[src/rtl/capture_pkg.sv]
// rtl/capture_pkg.sv - shared types and sizes for the capture read-side scheduler
package capture_pkg;

  typedef enum logic [2:0] {
    IDLE,
    ARM,
    BURST,
    END,
    HALT
  } state_t;

  localparam int FIFO_DEPTH      = 8192;
  localparam int HALF_FULL_LEVEL = 4096;
  localparam int GPIF_W          = 16;
  localparam int SAMPLE_W        = 10;

endpackage

[src/rtl/gpif_output_stage.sv]
// rtl/gpif_output_stage.sv - registered GPIF data/valid pipeline with 10-bit test pattern
module gpif_output_stage
  import capture_pkg::*;
(
  input  logic                clk,
  input  logic                i_reset,
  input  logic                i_ack,
  input  logic                i_test_mode,
  input  logic                i_pattern_clr,
  input  logic [SAMPLE_W-1:0] i_fifo_data,
  output logic [GPIF_W-1:0]   o_gpif_data,
  output logic                o_gpif_write
);

  logic [SAMPLE_W-1:0] r_pattern;
  logic [GPIF_W-1:0]   r_gpif_data;
  logic                r_gpif_write;
  logic [SAMPLE_W-1:0] w_sample;

  assign w_sample = i_test_mode ? r_pattern : i_fifo_data;

  // Data is sampled every cycle; only gpifWrite qualifies it for the host.
  always_ff @(posedge clk) begin
    if (i_reset) begin
      r_pattern    <= '0;
      r_gpif_data  <= '0;
      r_gpif_write <= 1'b0;
    end else begin
      r_gpif_write <= i_ack;
      r_gpif_data  <= {{(GPIF_W - SAMPLE_W){1'b0}}, w_sample};
      if (i_pattern_clr) begin
        r_pattern <= '0;
      end else if (i_ack) begin
        r_pattern <= r_pattern + SAMPLE_W'(1);
      end
    end
  end

  assign o_gpif_data  = r_gpif_data;
  assign o_gpif_write = r_gpif_write;

endmodule

[src/rtl/capture_transfer_scheduler.sv]
// rtl/capture_transfer_scheduler.sv - arms capture, gates bursts on half-full and DMA ready, drains to GPIF
module capture_transfer_scheduler
  import capture_pkg::*;
#(
  parameter int BURST_LEN = 4096,
  parameter int COUNT_W   = 16
) (
  input  logic                outputClock,
  input  logic                reset,
  input  logic                hostCollect,
  input  logic                testMode,
  input  logic                dmaReady,
  input  logic [SAMPLE_W-1:0] fifoData,
  input  logic                fifoEmpty,
  input  logic                fifoHalfFull,
  input  logic                fifoFull,
  output logic                fifoAck,
  output logic                fifoNReady,
  output logic [GPIF_W-1:0]   gpifData,
  output logic                gpifWrite,
  output logic                overflow,
  output logic                underflow,
  output logic                busy,
  output logic [COUNT_W-1:0]  burstCount
);

  // Word counter is sized for the largest legal burst so any BURST_LEN fits.
  localparam int WC_W = $clog2(HALF_FULL_LEVEL) + 1;
  localparam logic [WC_W-1:0] WC_LAST = WC_W'(BURST_LEN - 1);

  state_t             r_state;
  logic               r_overflow;
  logic               r_underflow;
  logic [COUNT_W-1:0] r_burst_count;
  logic [WC_W-1:0]    r_word_count;

  logic w_ack;
  logic w_halt_after_end;
  logic w_enter_arm;

  assign w_ack            = (r_state == BURST) && !fifoEmpty;
  assign w_halt_after_end = r_overflow || fifoFull;
  assign w_enter_arm      = hostCollect &&
                            ((r_state == IDLE) || ((r_state == END) && !w_halt_after_end));

  always_ff @(posedge outputClock) begin
    if (reset) begin
      r_state       <= IDLE;
      r_overflow    <= 1'b0;
      r_underflow   <= 1'b0;
      r_burst_count <= '0;
      r_word_count  <= '0;
    end else begin
      case (r_state)
        IDLE: begin
          if (hostCollect) begin
            r_state       <= ARM;
            r_overflow    <= 1'b0;
            r_underflow   <= 1'b0;
            r_burst_count <= '0;
          end
        end
        ARM: begin
          // Priority: a full FIFO halts, then a disarm, then a burst start.
          if (fifoFull) begin
            r_state    <= HALT;
            r_overflow <= 1'b1;
          end else if (!hostCollect) begin
            r_state <= IDLE;
          end else if (fifoHalfFull && dmaReady) begin
            r_state      <= BURST;
            r_word_count <= '0;
          end
        end
        BURST: begin
          if (fifoFull) begin
            r_overflow <= 1'b1;
          end
          if (fifoEmpty) begin
            r_underflow <= 1'b1;
          end else begin
            r_word_count <= r_word_count + WC_W'(1);
            if (r_word_count == WC_LAST) begin
              r_state <= END;
            end
          end
        end
        END: begin
          r_burst_count <= r_burst_count + COUNT_W'(1);
          if (w_halt_after_end) begin
            r_state    <= HALT;
            r_overflow <= 1'b1;
          end else if (hostCollect) begin
            r_state <= ARM;
          end else begin
            r_state <= IDLE;
          end
        end
        HALT: begin
          if (!hostCollect) begin
            r_state <= IDLE;
          end
        end
        default: r_state <= IDLE;
      endcase
    end
  end

  gpif_output_stage u_output_stage (
    .clk          (outputClock),
    .i_reset      (reset),
    .i_ack        (w_ack),
    .i_test_mode  (testMode),
    .i_pattern_clr(w_enter_arm),
    .i_fifo_data  (fifoData),
    .o_gpif_data  (gpifData),
    .o_gpif_write (gpifWrite)
  );

  assign fifoAck    = w_ack;
  assign fifoNReady = (r_state == IDLE) || (r_state == HALT);
  assign busy       = (r_state == BURST) || (r_state == END);
  assign overflow   = r_overflow;
  assign underflow  = r_underflow;
  assign burstCount = r_burst_count;

endmodule

[config.mk]
export PLATFORM = asap7
export DESIGN_NAME = capture_transfer_scheduler
export DESIGN_NICKNAME = d
export VERILOG_FILES = /design/src/rtl/capture_pkg.sv /design/src/rtl/gpif_output_stage.sv /design/src/rtl/capture_transfer_scheduler.sv
export SDC_FILE = /design/constraint.sdc
export NUM_CORES = 1
export LEC_CHECK = 0
export ABC_AREA = 1
export BUFFER_PORTS_ARGS = -buffer_cell BUFx2_ASAP7_75t_R
export CORE_ASPECT_RATIO = 1.5
export CORE_MARGIN = 1
export CORE_UTILIZATION = 55
export CORNER = WC
export DETAILED_ROUTE_END_ITERATION = 12
export GPL_TIMING_DRIVEN = 0
export PLACE_DENSITY = 0.79
export SLEW_MARGIN = 20
export SYNTH_ARGS = -nofsm -noshare
export SYNTH_HDL_FRONTEND = slang
export SYNTH_SLANG_ARGS = --single-unit
[constraint.sdc]
# times in ps, capacitances in fF
create_clock -name outputClock -period 1010 [get_ports outputClock]
set_clock_uncertainty 15 [all_clocks]
set_input_delay 252.5 -clock outputClock [delete_from_list [all_inputs] [get_ports outputClock]]
set_output_delay 252.5 -clock outputClock [all_outputs]
set_load 0.5 [all_outputs]
# Word level (Yosys, flattened, before mapping)
# Cells that the tools add are included.
[totals]
ff_bits = 61
output_inout_bits = 38
in_bits = 18
elab_cells = 74
[op_classes]
n_reduce_logical = 22
add_sub_neg = 3
n_mux = 24
n_eq_ne = 16
[op_table]
columns = ["cell", "n"]
rows = [
  ["$mux W13", 4],
  ["$pmux W16 S2", 1],
  ["$pmux W13 S2", 1],
  ["$mux W3", 8],
  ["$add A16 B1 Y16 const B", 1],
  ["$mux W16", 1],
  ["$ne A2 B2 Y1 const B", 8],
  ["$pmux W3 S5", 1],
  ["$add A13 B1 Y13 const B", 1],
  ["$eq A13 B12 Y1 const B", 1],
  ["$add A10 B1 Y10 const B", 1],
  ["$mux W10", 1],
  ["$reduce_and A5 Y1", 2],
  ["$eq A3 B2 Y1 const B", 2],
  ["$reduce_bool A2 Y1", 3],
  ["$mux W1", 5],
  ["$logic_and A1 B1 Y1", 4],
  ["$logic_or A1 B1 Y1", 4],
  ["$ne A2 B1 Y1 const B", 2],
  ["$ne A4 B4 Y1 const B", 1],
  ["$reduce_and A4 Y1", 1],
  ["$reduce_or A2 Y1", 2],
  ["$eq A3 B1 Y1 const B", 1],
  ["$eq A3 B3 Y1 const B", 1],
  ["7 further kinds", 8],
]

# Depth between registers and ports, before layout
# Gate-level depths: netlist (run 1).
[depth]
ltp_word = 6
mapped_depth = 9
mapped_depth_nobuf = 8

# Cells and area by module
# A second synthesis (run 1) with hierarchy kept.
[hier_totals]
hier_cells = 424
area_unflattened_um2 = 51.030
[by_module_without_submodules]
columns = ["mod", "cells_each", "n_inst", "seq_area_each_um2", "area_per_inst_um2"]
rows = [
  ["capture_transfer_scheduler", 303, 1, 9.914, 35.604],
  ["gpif_output_stage", 121, 1, 6.124, 15.426],
]

# Worst setup path before layout (run 1)
# Ideal clock, no wire load.
[synth_timing]
kind = "input -> output"
startpoint = "input port fifoEmpty"
endpoint = "output port fifoAck"
cell_stages = 3
path_buffers = 0
t_arrival_ps = 347.2
required_ps = 742.5
setup_slack_ps = 395.3
path_cell_list = "INVx1 NAND2x2 INVx2"
[synth_via]
elab_chain_cells = 2
[synth_lines]
columns = ["item", "line", "text"]
rows = [
  ["start, declared", "capture_transfer_scheduler.sv:14", "input logic fifoEmpty,"],
  ["$logic_not A1 Y1", "capture_transfer_scheduler.sv:41", "assign w_ack = (r_state == BURST) && !fifoEmpty;"],
  ["$logic_and A1 B1 Y1", "capture_transfer_scheduler.sv:41", ""],
  ["end, declared", "capture_transfer_scheduler.sv:17", "output logic fifoAck,"],
]
# Every way passes these cells.

# Final worst setup path (run 1)
[layout_timing]
startpoint = "register r_state[2]"
endpoint = "output port fifoAck"
[layout_via]
elab_chain_cells = 2
[layout_lines]
columns = ["item", "line", "text"]
rows = [
  ["start, declared", "capture_transfer_scheduler.sv:31", "state_t r_state;"],
  ["start signal, assigned", "capture_transfer_scheduler.sv:48", "r_state <= IDLE;"],
  ["start signal, assigned", "capture_transfer_scheduler.sv:57", "r_state <= ARM;"],
  ["start signal, assigned", "capture_transfer_scheduler.sv:66", "r_state <= HALT;"],
  ["$eq A3 B2 Y1", "capture_transfer_scheduler.sv:41", ""],
  ["$logic_and A1 B1 Y1", "capture_transfer_scheduler.sv:41", ""],
]
# Every way passes these cells.

==> reports/metrics.csv, run 1 <==
metric,value,unit
rsz0062_at_grt,no,
wl_per_cell,1.48,µm
synth_largest_area_cell,DFFHQNx1,
clkPwrFrac,27.3,%
cts-buffers-inserted,5,
fillers,520,
initial_utilization,56.6,%
grt_pass1_vias,3492,
drc_errors,0,
synthTopCellsByArea,"DFFHQNx1 33%, NAND2x1 10%, NOR2x1 8.1%",
clkSlewWorstSetupHoldPaths,48,ps
vias,3313,
synthArstFlopShare,0,%
status,"finished, final reports clean",
multi_input_area,27.7,µm²
hp-class,reg -> reg,
finalCriticalPeriod,720,ps
cts.sinks,55,
powerDensity,1680,nW/µm²
cp.arrival,452,ps
endpoint_kind,primary output,
dp_slack,294,ps
dieArea,131,µm²
antenna_cells,0,
crit_path_max_fanout,10,
track_usage,8.26,%
synth_area,48.8,µm²
peakVddDrop,0.672,mV
area_delta_synth_final,14.1,%
die_y,13.5,µm
start_kind,flip-flop,
cap_violations,0,
die_w,9.69,µm
ys_seq_elements,55,
leakagePower,685,nW
cts_buffer_depth,2,
whs_path_depth,1,
swShare,28.1,%
synth_cells,416,
drive_above_1_share,31.9,%
drt_iter0_drc,39,
drv_slew,0,
rows,42,
combPwrFrac,16.9,%
pwr-share-seq,55.8,%
synth_seq_area_share,32.8,%
ys_types,30,
wl,828,µm
io_buffers,47,
grt-ovfl-total,0,
grt_pass1_wl,1430,µm
avgViaCountPerCell,5.92,
htree_levels,2,
pin_count,56,
gp_congestion,0.543,
syn_avg_cell_area,0.117,µm²
worstMarginPinSlew,119,ps
maxSlewHeadroom,62.7,%
hold_viol_final,0,
post-synth-top-area-fraction,32.8,%
tritoncts,done,
switching_power,0.0263,mW
insertion_delay,88,ps
layout.area.seq,16.0,µm²
crit_type,reg -> out,
final_nets,493,
synth_ff_type,DFFHQNx1,
place_hpwl,673,µm
grt_start_max_net_pins,18,
setup_viol,0,
rr_worst_depth,7,
crit_required,743,ps
p_int,0.0667,mW
cts-root-buf,BUFx4,
cts.hold.buffers_added,0,
ant_nets,0,
layout_setup_ws,290,ps
first_pass_iters,5,
fp.coreArea,86.3,µm²
fmax,1.39,GHz
yosysWarningCount,1,
fin_tns_setup,0,ps
cts.repair.resized,0,
post-route-period-util,71.3,%
cts_setup_buffers,0,
==> sequential cells by signal (all words and copies together), names as in the netlist <==
name and count:
overflow 1, u_output_stage.r_pattern 10, r_word_count 13, u_output_stage.o_gpif_data 10, underflow 1, r_state 3, burstCount 16, u_output_stage.o_gpif_write 1
==> synthesized netlist by cell type, types with 12 or more instances <==
cell	number
AND2x2	21
AND3x1	18
AO21x1	17
AOI21x1	22
BUFx2	25
DFFHQNx1	55
INVx1	58
NAND2x1	58
NAND3x1	12
NOR2x1	45
OA211x2	12
OA21x2	15
OAI21x1	17
==> critical path: stages, from the launching register on <==
cell and delay (ps):
DFFHQNx1 90, BUFx6f 41, NAND2x2 30, NOR2x2 45
NAND2x2 69, INVx2 45, BUFx2 41
==> cell type report <==
class,instances,area share (%)
well taps,84,4.40
multi-input cells,269,49.7
tie cells,6,0.471
clock buffers,6,1.05
clock inverters,2,0.366
inverters,62,5.00
plain buffers,29,4.11
repair buffers,47,6.15
flip-flops and latches,55,28.8
==> placed cells by master, fill, tap and decap left out, types with 2 or more instances in the layout <==
cell / instances
TIELOx1: 6
OA211x2: 12
OR3x1: 4
XOR2x2: 4
DFFHQNx1: 55
NOR2x2: 3
NOR2x1: 45
AO21x1: 17
OAI21x1: 17
INVx1: 58
BUFx4: 5
BUFx6f: 2
AOI22x1: 5
NOR3x1: 2
AND3x1: 18
BUFx3: 2
NAND2x2: 7
NAND3x1: 12
INVx5: 2
BUFx2: 73
NAND2x1: 58
OA21x2: 15
AOI211x1: 2
INVx2: 3
AOI21x1: 22
AND2x2: 21
==> cells by family after synthesis <==
family / after synthesis / share of synthesized area (%)
other: 1 / 0.0896
buffers and inverters: 91 / 10.4
AO/OA/AOI/OAI: 91 / 20.8
flip-flops: 55 / 32.8
XOR/XNOR: 4 / 1.31
AND/OR/NAND/NOR: 174 / 34.5
==> path summary, 6_finish.rpt <==
| kind | startpoint | endpoint | slack, ps |
|---|---|---|---|
| max reg2reg | r_state[1]$_SDFFE_PP0P_ | r_word_count[12]$_SDFFE_PP0P_ | 538 |
| max | r_state[2]$_SDFFE_PP0P_ | fifoAck | 290 |
| min reg2reg | overflow$_SDFFE_PP0P_ | overflow$_SDFFE_PP0P_ | 65 |
| min | overflow$_SDFFE_PP0P_ | overflow$_SDFFE_PP0P_ | 65 |
==> per-stage QoR <==
step	std cells	hold WS (ps)	power [mW]	area (µm²)	utilization, %
finish	560	65.3	0.0937	55.7	64.5
floorplan	421	60.9	0.0671	49.0	-
global route	560	68.7	0.0970	55.7	64.5
detailed placement	552	66.3	0.0705	54.9	63.6
global placement	552	63.1	0.0704	54.9	63.6
CTS	560	66.5	0.0944	55.7	64.5
==> routing by layer <==
layer / vias to the layer above / wire length, µm / global-route usage, %
M1: 1420 / - / -
M2: 1723 / 285 / 14.8
M3: 128 / 456 / 19.6
M4: 42 / 40 / 2.00
M5: 0 / 45 / 3.34
M6: 0 / 0 / 0
M7: - / 0 / 0
==> power groups by stage <==
stage / registers (mW) / logic (mW) / clock network [mW]
global route: 0.0524 / 0.0167 / 0.0278
finish: 0.0523 / 0.0158 / 0.0256
global placement: 0.0546 / 0.0158 / 0
CTS: 0.0523 / 0.0160 / 0.0261
floorplan: 0.0545 / 0.0126 / 0
detailed placement: 0.0546 / 0.0159 / 0
(Power assumes the default switching activity.)
==> inputs of run 2 (changes only) <==
--- a/config.mk
+++ b/config.mk
@@ -9,11 +9,11 @@
 export BUFFER_PORTS_ARGS = -buffer_cell BUFx2_ASAP7_75t_R
 export CORE_ASPECT_RATIO = 1.5
 export CORE_MARGIN = 1
-export CORE_UTILIZATION = 55
+export CORE_UTILIZATION = 52
 export CORNER = WC
 export DETAILED_ROUTE_END_ITERATION = 12
 export GPL_TIMING_DRIVEN = 0
-export PLACE_DENSITY = 0.79
+export PLACE_DENSITY = 0.78
 export SLEW_MARGIN = 20
 export SYNTH_ARGS = -nofsm -noshare
 export SYNTH_HDL_FRONTEND = slang
==> constraint.sdc (replaced) <==
# times in ps, capacitances in fF
create_clock -name outputClock -period 600 [get_ports outputClock]
set_clock_uncertainty 15 [all_clocks]
set_input_delay 150 -clock outputClock [delete_from_list [all_inputs] [get_ports outputClock]]
set_output_delay 150 -clock outputClock [all_outputs]
set_load 0.5 [all_outputs]
==> reports/metrics.csv, run 2 (synthesized netlist as in run 1, its figures left out) <==
metric,value,unit
first_pass_iters,4,
hold_viol_final,0,
hp-class,reg -> reg,
area_delta_synth_final,14.6,%
wl,821,µm
rsz0062_at_grt,no,
setup_viol,0,
antenna_cells,0,
wl_per_cell,1.46,µm
grt-ovfl-total,0,
dp_slack,83.9,ps
grt_pass1_wl,1380,µm
vias,3318,
layout_setup_ws,33.2,ps
whs_path_depth,1,
tritoncts,done,
track_usage,7.59,%
drt_iter0_drc,92,
r2r_setup_slack,105,ps
dieArea,137,µm²
crit_required,435,ps
insertion_delay,86,ps
pin_count,56,
layout_commonest_cell,BUFx2,
crit_path_frequent_cell,NAND2x2,
layout.area.seq,16.0,µm²
die_w,9.91,µm
cts-buffers-inserted,5,
grt_start_max_net_pins,18,
place_hpwl,672,µm
r2r-start,r_state[2]$_SDFFE_PP0P_,
drive_above_1_share,32.1,%
finalCriticalPeriod,567,ps
peakVddDrop,1.75,mV
drv_slew,0,
critPathSlowestCell,DFFHQNx1,
avgViaCountPerCell,5.89,
fmax,1.76,GHz
post-route-period-util,94.5,%
crit_path_max_fanout,7,
worstSetupStartpoint,r_state[2]$_SDFFE_PP0P_,
clkSlewWorstSetupHoldPaths,46,ps
endpoint_kind,primary output,
fin_hold_ws,62.4,ps
worstMarginPinSlew,120,ps
largest_reg_flops,16,
crit_type,reg -> out,
io_buffers,47,
leakagePower,689,nW
fillers,518,
r2r-end,u_output_stage.r_pattern[5]$_SDFFE_PP0P_,
cts.repair.resized,0,
htree_levels,2,
fp.coreArea,91.5,µm²
gp_congestion,0.543,
cts.sinks,55,
multi_input_area,27.7,µm²
status,"finished, final reports clean",
fin_tns_setup,0,ps
path_cells,BUFx6f > NAND2x2 > NOR2x2 > NAND2x2 > INVx2 > BUFx2,
mostFrequentLayoutCells,"73 x BUFx2, 58 x INVx1, 58 x NAND2x1",
cp.arrival,402,ps
cts_buffer_depth,2,
grt_pass1_vias,3276,
crit_path_end,fifoAck,
die_y,13.9,µm
maxSlewHeadroom,62.6,%
p_total,0.161,mW
initial_utilization,53.3,%
cts-root-buf,BUFx4,
ant_nets,0,
dp_cells,554,
cap_violations,0,
final_nets,494,
drc_errors,0,
stdcell_count,563,
rr_worst_depth,9,
powerDensity,2870,nW/µm²
rows,43,
start_kind,flip-flop,
slowest_delay,89,ps
==> run 2: area by class of cell <==
type | count | share of cell area [%]
multi-input cells | 269 | 49.5
flip-flops and latches | 55 | 28.7
repair buffers | 48 | 6.25
inverters | 62 | 4.98
well taps | 86 | 4.48
plain buffers | 29 | 4.09
clock buffers | 6 | 1.28
tie cells | 6 | 0.469
clock inverters | 2 | 0.313
==> run 2: how the worst min path moves through the flow <==
stage                          startpoint                     to  slack (ps)
finish              overflow$_SDFFE_PP0P_  overflow$_SDFFE_PP0P_          62
global route        overflow$_SDFFE_PP0P_  overflow$_SDFFE_PP0P_          67
CTS                 overflow$_SDFFE_PP0P_  overflow$_SDFFE_PP0P_          63
detailed placement  overflow$_SDFFE_PP0P_  overflow$_SDFFE_PP0P_          63
global placement    overflow$_SDFFE_PP0P_  overflow$_SDFFE_PP0P_          63
floorplan           overflow$_SDFFE_PP0P_  overflow$_SDFFE_PP0P_          61
==> run 2: where the power goes <==
group	internal, mW	total (mW)	switching, mW
sequential	0.0867	0.0880	0.00115
combinational	0.0107	0.0263	0.0151
clock	0.0188	0.0463	0.0275
==> run 2: worst max-delay path: cells and delay by family (launching register included) <==
kind / cells / cell delay [ps]
flip-flops: 1 / 89
AND/OR/NAND/NOR: 3 / 116
buffers and inverters: 3 / 108
==> run 2: timing repair <==
action                                 in CTS  in global routing
endpoints found under the hold margin       0                  0
setup endpoints to repair                   1                  0
setup buffers                               1                  0
hold buffers                                0                  0
==> run 2: metal layers <==
metal | track usage (%) | wire length (µm)
M2 | 13.6 | 271
M3 | 17.5 | 442
M4 | 2.15 | 60
M5 | 3.42 | 46
M6 | 0 | 0
M7 | 0 | 0
==> run 2: per-stage QoR <==
stage | area, µm² | utilization, %
final | 55.9 | 61.1
after global routing | 55.9 | 61.1
after CTS | 55.9 | 61.1
after detailed placement | 55.0 | 60.1
after global placement | 55.0 | 60.1
after floorplan | 49.0 | -
==> inputs of run 3 (changes only) <==
--- a/config.mk
+++ b/config.mk
@@ -11,9 +11,11 @@
 export CORE_MARGIN = 1
 export CORE_UTILIZATION = 52
 export CORNER = WC
+export CTS_CLUSTER_SIZE = 24
 export DETAILED_ROUTE_END_ITERATION = 12
 export GPL_TIMING_DRIVEN = 0
 export PLACE_DENSITY = 0.78
+export REMOVE_ABC_BUFFERS = 1
 export SLEW_MARGIN = 20
 export SYNTH_ARGS = -nofsm -noshare
 export SYNTH_HDL_FRONTEND = slang
==> reports/metrics.csv, run 3 (synthesized netlist as in run 1, its figures left out) <==
metric,value,unit
worst-path-buf-inv,2,
crit_path_frequent_cell,NAND2x2,
dieArea,137,µm²
drt_iter0_drc,49,
post-route-period-util,95.7,%
powerDensity,2950,nW/µm²
drive_above_1_share,29.4,%
worstSetupStartpoint,r_state[2]$_SDFFE_PP0P_,
rows,43,
final_nets,473,
p_total,0.161,mW
dp_cells,529,
fp.coreArea,91.5,µm²
path_cells,NAND2x2 > NOR2x2 > NAND2x2 > INVx2 > BUFx2,
cts.sinks,55,
avgViaCountPerCell,6.09,
leakagePower,652,nW
ant_nets,0,
cts_buffer_depth,2,
fin_hold_ws,64.0,ps
maxSlewHeadroom,29.0,%
gp_congestion,0.523,
htree_levels,2,
critPathSlowestCell,DFFHQNx2,
insertion_delay,88,ps
worstMarginPinSlew,227,ps
peakVddDrop,1.24,mV
endpoint_kind,primary output,
fin_tns_setup,0,ps
rsz0062_at_grt,no,
drv_slew,0,
cp.arrival,409,ps
pin_count,56,
crit_path_max_fanout,7,
fmax,1.74,GHz
postPlaceCellArea,53.2,µm²
stdcell_count,542,
largest_reg_flops,16,
cts-buffers-inserted,5,
initial_utilization,53.3,%
status,"finished, final reports clean",
grt_start_max_net_pins,21,
wl,821,µm
mostFrequentLayoutCells,"58 x NAND2x1, 57 x INVx1, 54 x DFFHQNx1, 54 x BUFx2, 45 x NOR2x1",
first_pass_iters,2,
hold_viol_final,0,
vias,3300,
finalCriticalPeriod,574,ps
layout_commonest_cell,NAND2x1,
cts-root-buf,BUFx4,
start_kind,flip-flop,
hp-class,reg -> reg,
area_delta_synth_final,12.1,%
track_usage,7.47,%
antenna_cells,0,
crit_family,simple AND/OR/NAND/NOR gates,
crit_required,435,ps
clkSlewWorstSetupHoldPaths,49,ps
tritoncts,done,
slowest_delay,124,ps
drc_errors,0,
die_y,13.9,µm
place_hpwl,636,µm
setup_viol,0,
r2r-start,r_state[1]$_SDFFE_PP0P_,
grt_pass1_wl,1360,µm
cts.hold.buffers_added,0,
grt-ovfl-total,0,
postLayoutCellArea,54.7,µm²
cap_violations,0,
worstHoldStart,overflow$_SDFFE_PP0P_,
crit_type,reg -> out,
grt_pass1_vias,3212,
wl_per_cell,1.51,µm
io_buffers,49,
die_w,9.91,µm
run 3: worst register-to-register path: stages (launching register included):
cell      delay, ps
DFFHQNx1        131
INVx2            51
NOR2x1           43
NAND2x2          73
NAND2x2          39
AOI21x1          62
INVx1            56
AOI211x1         30
run 3: stage by stage:
stage                     setup slack, ps  utilization [%]
after global placement              -83.8             57.7
after detailed placement             46.5             58.1
after floorplan                      84.3                -
final                                25.6             59.8
after global routing                 11.8             59.8
after CTS                            3.78             59.5
run 3: final cells by class:
cell class              instances  area [µm²]
clock buffers                   6       0.714
repair buffers                 56        4.29
multi-input cells             269        27.7
clock inverters                 2       0.423
fillers                       526        36.8
inverters                      62        2.80
well taps                      86        2.51
tie cells                       6       0.262
flip-flops and latches         55        16.1
run 3: where the power goes:
group	switching [mW]	leakage (nW)	internal [mW]
Clock	0.0292	16.2	0.0193
Sequential	0.00128	142	0.0867
Combinational	0.0148	494	0.00934
Total	0.0453	652	0.115
run 3: layer usage:
layer / up-vias / global-route usage [%] / routed length (µm)
M3: 148 / 17.1 / 449
M6: 0 / 0 / 0
M1: 1380 / - / -
M7: - / 0 / 0
M4: 37 / 2.33 / 61
M2: 1735 / 14.0 / 281
M5: 0 / 2.52 / 29
run 3: final timing paths:
path                                              endpoint  slack, ps  depth (start not counted)
setup / recovery                                   fifoAck         26                          5
hold / removal                       overflow$_SDFFE_PP0P_         64                          1
setup reg to reg  u_output_stage.r_pattern[2]$_SDFFE_PP0P_         79                          7
hold reg to reg                      overflow$_SDFFE_PP0P_         64                          1
run 3: timing repair:
action	4_1_cts	5_1_grt
endpoints found under the setup margin	1	1
setup buffers	1	4
resized for setup	1	0
pin swaps	1	0
